<file path="src/rtl/serial_arith_pkg.sv">
// Shared definitions for the bit-serial arithmetic blocks: FSM state encoding
// and a constant clog2 used to size bit counters.
package serial_arith_pkg;

  typedef enum logic [1:0] {
    ST_IDLE  = 2'd0,
    ST_SHIFT = 2'd1,
    ST_DONE  = 2'd2
  } state_e;

  // Smallest r such that 2**r >= v (0 for v <= 1).
  function automatic int unsigned clog2(input int unsigned v);
    int unsigned r;
    r = 0;
    for (int i = 0; i < 32; i++) begin
      if ((64'd1 << i) < 64'(v)) r = 32'(i) + 32'd1;
    end
    return r;
  endfunction

endpackage

</file>
<file path="src/rtl/serial_subtractor_if.sv">
// Start/Ready/Done handshake and operand/result bus of the serial subtractor.
interface serial_subtractor_if #(
  parameter int unsigned WIDTH = 8
);
  logic             Start;
  logic [WIDTH-1:0] A;
  logic [WIDTH-1:0] B;
  logic             Ready;
  logic             Done;
  logic [WIDTH-1:0] Diff;
  logic             Borrow;
  logic             Overflow;

  modport master (
    output Start, A, B,
    input  Ready, Done, Diff, Borrow, Overflow
  );

  modport slave (
    input  Start, A, B,
    output Ready, Done, Diff, Borrow, Overflow
  );
endinterface

</file>
<file path="src/rtl/full_subtractor.sv">
// Single-bit full subtractor cell: D = A - B - Bin with borrow out.
module full_subtractor (
  output logic D,
  output logic Bout,
  input  logic A,
  input  logic B,
  input  logic Bin
);
  always_comb begin
    D    = A ^ B ^ Bin;
    Bout = (~A & B) | (~(A ^ B) & Bin);
  end
endmodule

</file>
<file path="src/rtl/serial_subtractor.sv">
// Bit-serial subtractor Diff = A - B, one bit per clock, LSB first.
// Optional signed overflow flag enabled by defining SERIAL_SUB_OVERFLOW_EN.
module serial_subtractor
  import serial_arith_pkg::*;
#(
  parameter int unsigned WIDTH = 8
) (
  input  logic              Clk,
  input  logic              Rst,
  serial_subtractor_if.slave bus
);

  localparam int unsigned CNT_W = clog2(WIDTH + 1);

  state_e           state_q;
  logic [WIDTH-1:0] a_q;
  logic [WIDTH-1:0] b_q;
  logic [WIDTH-1:0] diff_q;
  logic             bin_q;
  logic [CNT_W-1:0] cnt_q;
  logic             ready_q;
  logic             done_q;
  logic             borrow_q;
  logic             bit_d;
  logic             bout_d;
  logic             last_bit;

`ifdef SERIAL_SUB_OVERFLOW_EN
  logic a_msb_q;
  logic b_msb_q;
  logic ovf_q;
  assign bus.Overflow = ovf_q;
`else
  assign bus.Overflow = 1'b0;
`endif

  full_subtractor u_fs (
    .D   (bit_d),
    .Bout(bout_d),
    .A   (a_q[0]),
    .B   (b_q[0]),
    .Bin (bin_q)
  );

  assign last_bit   = (cnt_q == CNT_W'(WIDTH - 1));
  assign bus.Ready  = ready_q;
  assign bus.Done   = done_q;
  assign bus.Diff   = diff_q;
  assign bus.Borrow = borrow_q;

  always_ff @(posedge Clk) begin
    if (Rst) begin
      state_q  <= ST_IDLE;
      a_q      <= '0;
      b_q      <= '0;
      diff_q   <= '0;
      bin_q    <= 1'b0;
      cnt_q    <= '0;
      ready_q  <= 1'b1;
      done_q   <= 1'b0;
      borrow_q <= 1'b0;
`ifdef SERIAL_SUB_OVERFLOW_EN
      a_msb_q  <= 1'b0;
      b_msb_q  <= 1'b0;
      ovf_q    <= 1'b0;
`endif
    end else begin
      case (state_q)
        // IDLE and DONE accept a new operation identically
        ST_IDLE, ST_DONE: begin
          done_q <= 1'b0;
          if (bus.Start) begin
            a_q     <= bus.A;
            b_q     <= bus.B;
            bin_q   <= 1'b0;
            cnt_q   <= '0;
            ready_q <= 1'b0;
            state_q <= ST_SHIFT;
`ifdef SERIAL_SUB_OVERFLOW_EN
            a_msb_q <= bus.A[WIDTH-1];
            b_msb_q <= bus.B[WIDTH-1];
`endif
          end else begin
            ready_q <= 1'b1;
            state_q <= ST_IDLE;
          end
        end
        ST_SHIFT: begin
          diff_q <= {bit_d, diff_q[WIDTH-1:1]};
          a_q    <= {1'b0, a_q[WIDTH-1:1]};
          b_q    <= {1'b0, b_q[WIDTH-1:1]};
          bin_q  <= bout_d;
          cnt_q  <= cnt_q + CNT_W'(1);
          if (last_bit) begin
            state_q  <= ST_DONE;
            ready_q  <= 1'b1;
            done_q   <= 1'b1;
            borrow_q <= bout_d;
`ifdef SERIAL_SUB_OVERFLOW_EN
            // bit_d is the result MSB being shifted in this cycle
            ovf_q    <= (a_msb_q ^ b_msb_q) & (bit_d ^ a_msb_q);
`endif
          end
        end
        default: begin
          state_q <= ST_IDLE;
          ready_q <= 1'b1;
          done_q  <= 1'b0;
        end
      endcase
    end
  end

endmodule

</file>
<file path="src/flat_wrapper.sv">
// flat-port wrapper written by rule: the top's interface ports become plain ports
module serial_subtractor_flat import serial_arith_pkg::*;
#(
  parameter int unsigned WIDTH = 8
)
  (Clk, Rst, bus_Start, bus_A, bus_B, bus_Ready, bus_Done, bus_Diff, bus_Borrow, bus_Overflow);
  serial_subtractor_if #(.WIDTH(WIDTH)) bus_i ();
  input  logic Clk;
  input  logic Rst;
  input wire logic [$bits(bus_i.Start)-1:0] bus_Start;
  input wire logic [$bits(bus_i.A)-1:0] bus_A;
  input wire logic [$bits(bus_i.B)-1:0] bus_B;
  output wire logic [$bits(bus_i.Ready)-1:0] bus_Ready;
  output wire logic [$bits(bus_i.Done)-1:0] bus_Done;
  output wire logic [$bits(bus_i.Diff)-1:0] bus_Diff;
  output wire logic [$bits(bus_i.Borrow)-1:0] bus_Borrow;
  output wire logic [$bits(bus_i.Overflow)-1:0] bus_Overflow;
  assign bus_i.Start = bus_Start;
  assign bus_i.A = bus_A;
  assign bus_i.B = bus_B;
  assign bus_Ready = bus_i.Ready;
  assign bus_Done = bus_i.Done;
  assign bus_Diff = bus_i.Diff;
  assign bus_Borrow = bus_i.Borrow;
  assign bus_Overflow = bus_i.Overflow;
  serial_subtractor #(.WIDTH(WIDTH)) u_core (.Clk(Clk), .Rst(Rst), .bus(bus_i));
endmodule
</file>
<file path="config.mk">
export PLATFORM = asap7
export DESIGN_NAME = serial_subtractor_flat
export DESIGN_NICKNAME = d
export VERILOG_FILES = /design/src/rtl/serial_arith_pkg.sv /design/src/rtl/serial_subtractor_if.sv /design/src/rtl/full_subtractor.sv /design/src/rtl/serial_subtractor.sv /design/src/flat_wrapper.sv
export SDC_FILE = /design/constraint.sdc
export NUM_CORES = 1
export LEC_CHECK = 0
export BUFFER_PORTS_ARGS = -buffer_cell BUFx2_ASAP7_75t_R
export CORE_ASPECT_RATIO = 0.6
export CORE_MARGIN = 2
export CORE_UTILIZATION = 55
export CORNER = TC
export DETAILED_ROUTE_END_ITERATION = 16
export PLACE_DENSITY_LB_ADDON = 0.25
export SYNTH_ARGS = -nofsm -noshare
export SYNTH_HDL_FRONTEND = slang
export SYNTH_SLANG_ARGS = --single-unit
</file>
<file path="constraint.sdc">
# times in ps, capacitances in fF
create_clock -name Clk -period 520 [get_ports Clk]
set_clock_uncertainty 15 [all_clocks]
set_input_delay 26 -clock Clk [delete_from_list [all_inputs] [get_ports Clk]]
set_output_delay 26 -clock Clk [all_outputs]
set_load 1 [all_outputs]
</file>
==> impl_results.md, run 1 <==
- Outcome: completed
- Clock-pin slew on the worst setup and hold paths: 31 ps
- Vias in the first global route: 1,671
- Final hold viol count: 0
- M3 WL: 217 microns
- Commonest cells after routing, fill and taps aside: BUFx2 (53), INVx1 (35), DFFHQNx1 (34)
- Ys flop type: DFFHQNx1
- Fill cells: 223
- Later-pin clock latency in the skew report: 51 ps
- Fin crit period: 334.9 ps
- I/O Buffers: 29
- Postcts setup bufs: 0
- Die W: 12.53 microns
- DR vias: 1,836
- Sw Ratio: 0.2653
- Total global-route track usage: 0.05438
- Setup violations, final: 0
- Final Power: 154.7 uW
- WP data required: 539 ps
- Setup crit end kind: flip-flop
- Die height: 9.115 microns
- H-tree depth: 2
- Cell Rows: 18
- Worst Reg-to-Reg Cells: 4
- Relative slew slack: 0.3126
- Hold Path Class: input pin to flip-flop
- Worst-path maximum fanout: 29
- Post-Syn Instances: 184
- Cts bufs inserted: 5
- Largest net degree at the start of global routing: 34
- Starting DRT DRC Count: 75
- Clk sinks: 34
- Max-cap viol count: 0
- Fin nets: 244
- CP Launch Point: u_core.state_q[0]
- Root buf cell: BUFx2
- Peak Freq: 2.986 GHz
- Share of layout cells above drive strength 1: 0.4978
- Footprint of the multi-input gates: 10.85 sq um
- PostCTS Resize Cnt: 0
- Routed Antenna Nets: 0
- Worst Slack Setup Final: 185.1 ps
- RSZ-0062 raised after global routing: no
- Area after detailed placement: 25.68 sq um
- Pwr dens: 5616 nW/um^2
- Combinational share of power: 0.206
- Arrival time at the worst endpoint: 354 ps
- Top Ports: 31
- Pleak: 24.27 nW
- GPL Wtd Cong: 0.5188
- CTS tree: done
- Startpoint Class: flip-flop
- Most common cell after layout, fill and taps aside: BUFx2
- First-pass GRT wire length: 791 microns
- Antenna cell count: 0
- Die area: 114.2 sq um
- Number of synthesized register bits: 34
- WL/cell: 1.873 microns
- Post-synth cell types: 26
- Clock Tree Buf Depth: 2
- Total wire length: 485 microns
- Post-DP HPWL: 314.8 microns
- Max Slew Vio Count: 0
- Worst setup path endpoint: u_core.bus.Ready
- M4 WL: 47 microns
- Setup TNS: 0 ps
- Syn_nets: 204
- Drt drc: 0
- GRT Residual Overflow: 0
- Drt first pass iters: 4
- Dpl ws: 202.8 ps
- Initial Util: 0.5858
- Switching power: 41.04 uW
- Peak supply drop: 1.868 mV
- Reg2Reg Setup Slack: 185 ps
- WHS: 4.341 ps
- Sequential fraction of the synthesis area: 0.4134
- Final worst path period share: 0.6441
- R2R Path Start: u_core.state_q[0]
- Register area: 9.914 sq um
- Critical path type: flip-flop to flip-flop
- Reg2reg end: u_core.bus.Ready
- Synthesized area per cell: 0.1303 sq um
- Share of synthesized flip-flops with an asynchronous set or reset: 0
- Clock share of power: 0.244
- Flop pwr share: 0.550
- Synth-to-layout area growth: 14.83%
- Vias per cell: 7.089
- Core area: 40.94 sq um
- Cell internal pwr: 113.6 uW
- Mapped Area: 23.98 sq um
- Wire length on M2: 196 microns
- Slew @ Worst Pin: 220.0 ps
- Design Area, Final: 27.54 sq um
- Yosys Warn Count: 1
==> synth_stat cells, types with 2 or more instances <==
library cell	number	area, sq um
AND2x2	3	0.2624
AND3x1	6	0.5249
AND4x1	2	0.2041
AO21x1	8	0.6998
AO32x1	14	1.633
BUFx2	11	0.8019
BUFx6f	4	0.5832
DFFHQNx1	34	9.914
INVx1	35	1.531
NAND2x2	2	0.2916
NOR2x1	2	0.1750
OA211x2	28	3.266
OA21x2	18	1.837
OR3x1	5	0.4374
==> registers in the layout, indices dropped and copies added (netlist names) <==
| register | flops |
|---|---|
| u_core.a_q | 8 |
| u_core.b_q | 8 |
| u_core.bus.Diff | 8 |
| u_core.cnt_q | 4 |
| u_core.state_q | 2 |
| u_core.bin_q | 1 |
| u_core.bus.Borrow | 1 |
| u_core.bus.Done | 1 |
| u_core.bus.Ready | 1 |
==> what timing repair did <==
| action | 4_1_cts | 5_1_grt |
|---|---|---|
| endpoints found under the setup margin | 0 | 0 |
| hold buffers | 19 | 0 |
| endpoints found under the hold margin | 18 | 0 |
==> worst min-delay path by stage <==
stage,end,startpoint,depth (start not counted)
global route,u_core.a_q[7],bus_Start,3
CTS,u_core.a_q[7],bus_Start,3
finish,u_core.a_q[7],bus_Start,3
global placement,u_core.bin_q,Rst,2
floorplan,u_core.bin_q,Rst,1
detailed placement,u_core.bin_q,Rst,2
==> routing by layer <==
layer | share of wire | track usage | vias to the layer above
M3 | 0.45 | 0.09528 | 126
M4 | 0.097 | 0.02308 | 27
M7 | 0 | 0 | -
M1 | - | - | 728
M5 | 0.049 | 0.02266 | 0
M2 | 0.40 | 0.1260 | 955
M6 | 0 | 0 | 0
==> power groups by stage <==
stage	Sequential [mW]	Combinational, mW	Clock, mW
2_1_floorplan	0.0883	0.0254	0
3_3_place_gp	0.0884	0.0289	0
3_5_place_dp	0.0885	0.0293	0
4_1_cts	0.0852	0.0318	0.0379
5_1_grt	0.0853	0.0336	0.0400
6_report	0.0851	0.0318	0.0377
==> through the flow <==
stage | std cells | utilization
global placement | 234 | 0.6271
global route | 259 | 0.6727
finish | 259 | 0.6727
floorplan | 184 | -
detailed placement | 234 | 0.6271
CTS | 259 | 0.6727
==> critical path, cell delays in order (launching register included) <==
cell	delay [ps]
DFFHQNx1	54
BUFx3	44
INVx1	93
OA211x2	84
AOI22x1	17
==> cells by family (layout without fill, tap and decap cells) <==
kind of cell | Yosys count | after routing | share of synthesized area
AOI/OAI and AO/OA | 74 | 74 | 0.3544
buffers and inverters | 52 | 91 | 0.1325
DFF | 34 | 34 | 0.4134
and+or+nand+nor | 22 | 22 | 0.08936
adders and majority gates | 1 | 1 | 0.008511
other | 1 | 1 | 0.001824
==> area by class of cell <==
| class | count | share of cell area |
|---|---|---|
| Multi-Input combinational cell | 97 | 0.3939 |
| Sequential cell | 34 | 0.3600 |
| Timing Repair Buffer | 50 | 0.1334 |
| Inverter | 35 | 0.05559 |
| Tap cell | 36 | 0.03812 |
| Clock buffer | 6 | 0.01747 |
| Tie cell | 1 | 0.001588 |
No activity file was read; power rests on OpenSTA's default activity.
==> run 2, diff against run 1 <==
--- a/config.mk
+++ b/config.mk
@@ -8,7 +8,7 @@
 export BUFFER_PORTS_ARGS = -buffer_cell BUFx2_ASAP7_75t_R
 export CORE_ASPECT_RATIO = 0.6
 export CORE_MARGIN = 2
-export CORE_UTILIZATION = 55
+export CORE_UTILIZATION = 51
 export CORNER = TC
 export DETAILED_ROUTE_END_ITERATION = 16
 export PLACE_DENSITY_LB_ADDON = 0.25
==> constraint.sdc (replaced) <==
# times in ps, capacitances in fF
create_clock -name Clk -period 290 [get_ports Clk]
set_clock_uncertainty 15 [all_clocks]
set_input_delay 14.5 -clock Clk [delete_from_list [all_inputs] [get_ports Clk]]
set_output_delay 14.5 -clock Clk [all_outputs]
set_load 1 [all_outputs]
==> impl_results.md, run 2 (same netlist as run 1, synthesis figures left out) <==
- Slew @ Worst Pin: 141.8 ps
- Post-Place Cells: 240
- Cell Rows: 19
- Register area: 9.914 sq um
- Footprint of the multi-input gates: 10.85 sq um
- Top Ports: 31
- Total wire length: 515 microns
- Vias per cell: 6.908
- Max-cap viol count: 0
- Fin nets: 265
- Most common cell after layout, fill and taps aside: BUFx2
- Outcome: completed
- Worst Hold Launch: bus_B[6]
- GPL Wtd Cong: 0.5497
- Fill cells: 234
- Clock-pin slew on the worst setup and hold paths: 32 ps
- Setup TNS: 0 ps
- Top routing layer used: M5
- Dpl ws: 46.79 ps
- Share of layout cells above drive strength 1: 0.5447
- Final Non-Filler Cells: 284
- Final Power: 296.9 uW
- Drt drc: 0
- Final core occ: 0.6556
- Die W: 12.85 microns
- Relative slew slack: 0.5569
- Clock Tree Buf Depth: 2
- Routed Antenna Nets: 0
- Final hold viol count: 0
- WP data required: 315 ps
- Die height: 9.312 microns
- Wire length on M2: 189 microns
- Core area: 44.88 sq um
- Die area: 119.7 sq um
- Drt first pass iters: 2
- Root buf cell: BUFx2
- CP Launch Point: u_core.state_q[0]
- Peak Freq: 4.047 GHz
- Initial Util: 0.5344
- Critical path type: flip-flop to flip-flop
- Starting DRT DRC Count: 65
- Max Slew Vio Count: 0
- Arrival time at the worst endpoint: 272 ps
- Post-DP HPWL: 348.6 microns
- Setup violations, final: 0
- Commonest cells after routing, fill and taps aside: BUFx2 (70), INVx1 (35), DFFHQNx1 (34)
- Crit path largest cell delay: 89 ps
- M3 WL: 240 microns
- Antenna cell count: 0
- Pwr dens: 10,090 nW/um^2
- First-pass GRT wire length: 815 microns
- Fin crit period: 247.1 ps
- GRT Residual Overflow: 0
- Total global-route track usage: 0.05158
- Largest net degree at the start of global routing: 30
- R2R Path Start: u_core.state_q[0]
- Startpoint Class: flip-flop
- I/O Buffers: 29
- PostCTS Resize Cnt: 0
- Sequence of cells on the critical path: INVx1, BUFx3, AND4x1, OA31x2
- Worst Slack Setup Final: 42.91 ps
- M4 WL: 60 microns
- Clk sinks: 34
- Slowest cell on crit path: DFFHQNx1
- Hold Path Class: input pin to flip-flop
- Setup crit end kind: flip-flop
- DR vias: 1,962
- WL/cell: 1.813 microns
- Worst-path maximum fanout: 15
- Final worst path period share: 0.8520
- Peak supply drop: 3.786 mV
- RSZ-0062 raised after global routing: no
- Later-pin clock latency in the skew report: 52 ps
- Vias in the first global route: 1,802
- Cts bufs inserted: 5
- Synth-to-layout area growth: 22.68%
- Pleak: 26.23 nW
- H-tree depth: 2
- CTS tree: done
run 2: cell count changes in the layout (fill, tap and decap cells not counted), sizes merged:
cell / change
BUF: +23
run 2: critical path: cells and delay by family (launching register included):
kind	cells	cell delay [ps]
flip-flops	1	89
AND/OR/NAND/NOR	1	37
AO/OA/AOI/OAI	1	29
buffers and inverters	2	64
run 2: final cells by class:
class / count / share of cell area
tie: 1 / 0.001487
tap: 38 / 0.03766
clock buffer: 8 / 0.02428
multi-input combinational: 97 / 0.3687
inverter: 35 / 0.05203
sequential: 34 / 0.3370
timing repair buffer: 71 / 0.1789
run 2: per-layer routing:
metal | vias up | track usage
M7 | - | 0
M3 | 133 | 0.09696
M6 | 0 | 0
M5 | 0 | 0.02196
M4 | 30 | 0.02549
M1 | 772 | -
M2 | 1027 | 0.1085
run 2: timing repair:
action / CTS / global route
hold endpoints to repair: 19 / 6
setup endpoints to repair: 0 / 0
setup buffers: 0 / 0
hold buffers: 30 / 6
run 2: stage by stage:
step / hold WS [ps] / cell area [sq um]
floorplan: -5.791 / 23.98
global placement: 17.01 / 26.08
detailed placement: 16.80 / 26.08
CTS: 0.08071 / 28.99
global route: 0.4014 / 29.42
finish: 2.779 / 29.42
run 2: power by group:
part,total [mW],internal (mW),leakage [nW],switching [mW]
clock network,0.0815,0.0362,0.750,0.0453
registers,0.154,0.149,7.59,0.00425
logic,0.0618,0.0342,17.9,0.0275
run 2: path summary, 6_finish.rpt:
check	cells after the start	slack, ps	end
hold reg to reg	1	45	u_core.bus.Borrow
setup reg to reg	4	43	u_core.cnt_q[1]
hold / removal	4	3	u_core.b_q[6]
setup / recovery	4	43	u_core.cnt_q[1]
==> run 3, diff against run 2 <==
--- a/config.mk
+++ b/config.mk
@@ -8,10 +8,12 @@
 export BUFFER_PORTS_ARGS = -buffer_cell BUFx2_ASAP7_75t_R
 export CORE_ASPECT_RATIO = 0.6
 export CORE_MARGIN = 2
-export CORE_UTILIZATION = 51
+export CORE_UTILIZATION = 55
 export CORNER = TC
 export DETAILED_ROUTE_END_ITERATION = 16
 export PLACE_DENSITY_LB_ADDON = 0.25
 export SYNTH_ARGS = -nofsm -noshare
 export SYNTH_HDL_FRONTEND = slang
+export SYNTH_HIERARCHICAL = 1
+export SYNTH_MINIMUM_KEEP_SIZE = 0
 export SYNTH_SLANG_ARGS = --single-unit
==> constraint.sdc (replaced) <==
# times in ps, capacitances in fF
create_clock -name Clk -period 280 [get_ports Clk]
set_clock_uncertainty 15 [all_clocks]
set_input_delay 14 -clock Clk [delete_from_list [all_inputs] [get_ports Clk]]
set_output_delay 14 -clock Clk [all_outputs]
set_load 1 [all_outputs]
==> impl_results.md, run 3 <==
- Root buf cell: BUFx2
- Share of synthesized flip-flops with an asynchronous set or reset: 0
- Setup TNS: 0 ps
- Antenna cell count: 0
- Setup crit end kind: flip-flop
- Die W: 12.56 microns
- Max-cap viol count: 0
- Sequential fraction of the synthesis area: 0.4099
- PostCTS Resize Cnt: 0
- Fin nets: 267
- H-tree depth: 2
- Post-DP HPWL: 348 microns
- Number of synthesized register bits: 34
- Die area: 114.8 sq um
- Worst-path maximum fanout: 31
- Total wire length: 520 microns
- GPL Wtd Cong: 0.5239
- Top post-synthesis cells by count: DFFHQNx1 (34), INVx1 (33), OA211x2 (29), OA21x2 (18), AO32x1 (14)
- Pleak: 27.01 nW
- CTS tree: done
- Hold Crit Depth: 4
- WP data required: 306 ps
- Synth-to-layout area growth: 22.97%
- Drt drc: 0
- Share of layout cells above drive strength 1: 0.5484
- WHS: 3.166 ps
- Final core occ: 0.7219
- Worst min-delay path endpoint: u_core/a_q[4]
- Yosys Warn Count: 34
- Outcome: completed
- Peak Freq: 4.045 GHz
- DR vias: 1,993
- Initial Util: 0.5870
- Reg2Reg Setup Slack: 33 ps
- Peak supply drop: 3.291 mV
- Later-pin clock latency in the skew report: 53 ps
- Cell Rows: 18
- Fin crit period: 247.2 ps
- Reg2reg end: u_core/cnt_q[2]
- Setup violations, final: 0
- Vias in the first global route: 1,768
- Post-Place Cells: 240
- Post-synth cell types: 29
- Die height: 9.137 microns
- RSZ-0062 raised after global routing: no
- Largest net degree at the start of global routing: 32
- Vias per cell: 7.018
- Worst Reg-to-Reg Cells: 3
- Mapped Area: 24.19 sq um
- Top Ports: 31
- Commonest cells after routing, fill and taps aside: BUFx2 (70), DFFHQNx1 (34), INVx1 (33)
- Final hold viol count: 0
- Clock-pin slew on the worst setup and hold paths: 32 ps
- Startpoint Class: flip-flop
- Post-synth top area cell: DFFHQNx1
- Ys flop type: DFFHQNx1
- WL/cell: 1.831 microns
- Footprint of the multi-input gates: 11.02 sq um
- Hold Path Class: input pin to flip-flop
- Cts bufs inserted: 5
- Post-Syn Instances: 188
- First-pass GRT wire length: 842 microns
- Worst Hold Launch: bus_A[4]
- Final Non-Filler Cells: 284
- Drt first pass iters: 4
- Max Slew Vio Count: 0
- Critical path type: flip-flop to flip-flop
- Synth top area cells: DFFHQNx1 (41%), OA211x2 (14%), OA21x2 (7.6%)
- Most common cell after layout, fill and taps aside: BUFx2
- I/O Buffers: 29
- Slew @ Worst Pin: 104.7 ps
- Syn_nets: 208
- Register area: 9.914 sq um
- Clk sinks: 34
- Total global-route track usage: 0.05473
- Relative slew slack: 0.6727
- Clock Tree Buf Depth: 2
- Synthesized area per cell: 0.1287 sq um
- GRT Residual Overflow: 0
- Core area: 41.20 sq um
- Fill cells: 215
- Top cell type's share of synthesized area: 0.4099
- Arrival time at the worst endpoint: 273 ps
- Final worst path period share: 0.8830
- Starting DRT DRC Count: 92
- Routed Antenna Nets: 0
- Pwr dens: 10,120 nW/um^2
- R2R Path Start: u_core/state_q[0]
- Most numerous cell in the Yosys netlist: DFFHQNx1
[run 3: cell count changes in the layout (fill, tap and decap cells not counted), sizes merged, moves of 2 or more]
cell | before | now
AND2 | 4 | 2
AND4 | 2 | 4
BUF | 79 | 77
INV | 35 | 38
OR3 | 5 | 2
[run 3: metrics by stage]
step | power [mW] | area (sq um) | setup slack, ps
after floorplan | 0.2090 | 24.19 | 70.48
after global placement | 0.2179 | 26.49 | 40.09
after detailed placement | 0.2193 | 26.49 | 36.55
after CTS | 0.2996 | 29.45 | 36.62
after global routing | 0.3088 | 29.74 | 23.01
final | 0.3010 | 29.74 | 32.75
[run 3: what timing repair did]
action,CTS,global route
hold endpoints to repair,19,4
setup buffers,0,0
hold buffers,32,4
[run 3: kinds of logic (layout without fill, tap and decap cells)]
kind of cell,Yosys count,count (layout),share of synthesized area
buf+inv,55,115,0.1326
fa+ha+maj,1,1,0.008439
simple gates,21,21,0.09102
other cells,1,1,0.001808
compound gates,76,76,0.3562
flops,34,34,0.4099
[run 3: final cells by class]
cell class	count	area share
multi-input combinational	98	0.3706
clock buffer	6	0.01618
tie	1	0.001471
sequential	34	0.3333
inverter	36	0.05539
clock inverter	2	0.004902
tap	36	0.03529
timing repair buffer	71	0.1828
[run 3: critical path: stages, from the launching register on]
cell      delay (ps)
DFFHQNx1          72
INVx2             50
NAND2x1           56
AO33x2            40
[run 3: worst max-delay path by stage]
stage	cells past startpoint	slack [ps]	startpoint	to
3_3_place_gp	3	40	u_core/state_q[0]	u_core/cnt_q[2]
4_1_cts	3	37	u_core/state_q[0]	u_core/cnt_q[2]
5_1_grt	3	23	u_core/state_q[0]	u_core/cnt_q[2]
3_5_place_dp	3	37	u_core/state_q[0]	u_core/cnt_q[2]
2_1_floorplan	6	70	u_core/a_q[0]	u_core/bus.Borrow
6_report	3	33	u_core/state_q[0]	u_core/cnt_q[2]
[run 3: layer usage]
metal | up-vias | wire (microns) | part of all wire | track usage
M7 | - | 0 | 0 | 0
M6 | 0 | 0 | 0 | 0
M5 | 0 | 23 | 0.044 | 0.01784
M4 | 25 | 47 | 0.090 | 0.02028
M3 | 133 | 243 | 0.47 | 0.1004
M2 | 1051 | 205 | 0.39 | 0.1278
M1 | 784 | - | - | -
[run 3: power by group]
part,leakage [nW],switching [mW],total [mW],internal [mW]
clock,0.631,0.0514,0.0791,0.0276
sequential,7.59,0.00377,0.158,0.154
combinational,18.8,0.0290,0.0637,0.0348
total,27.0,0.0842,0.301,0.217
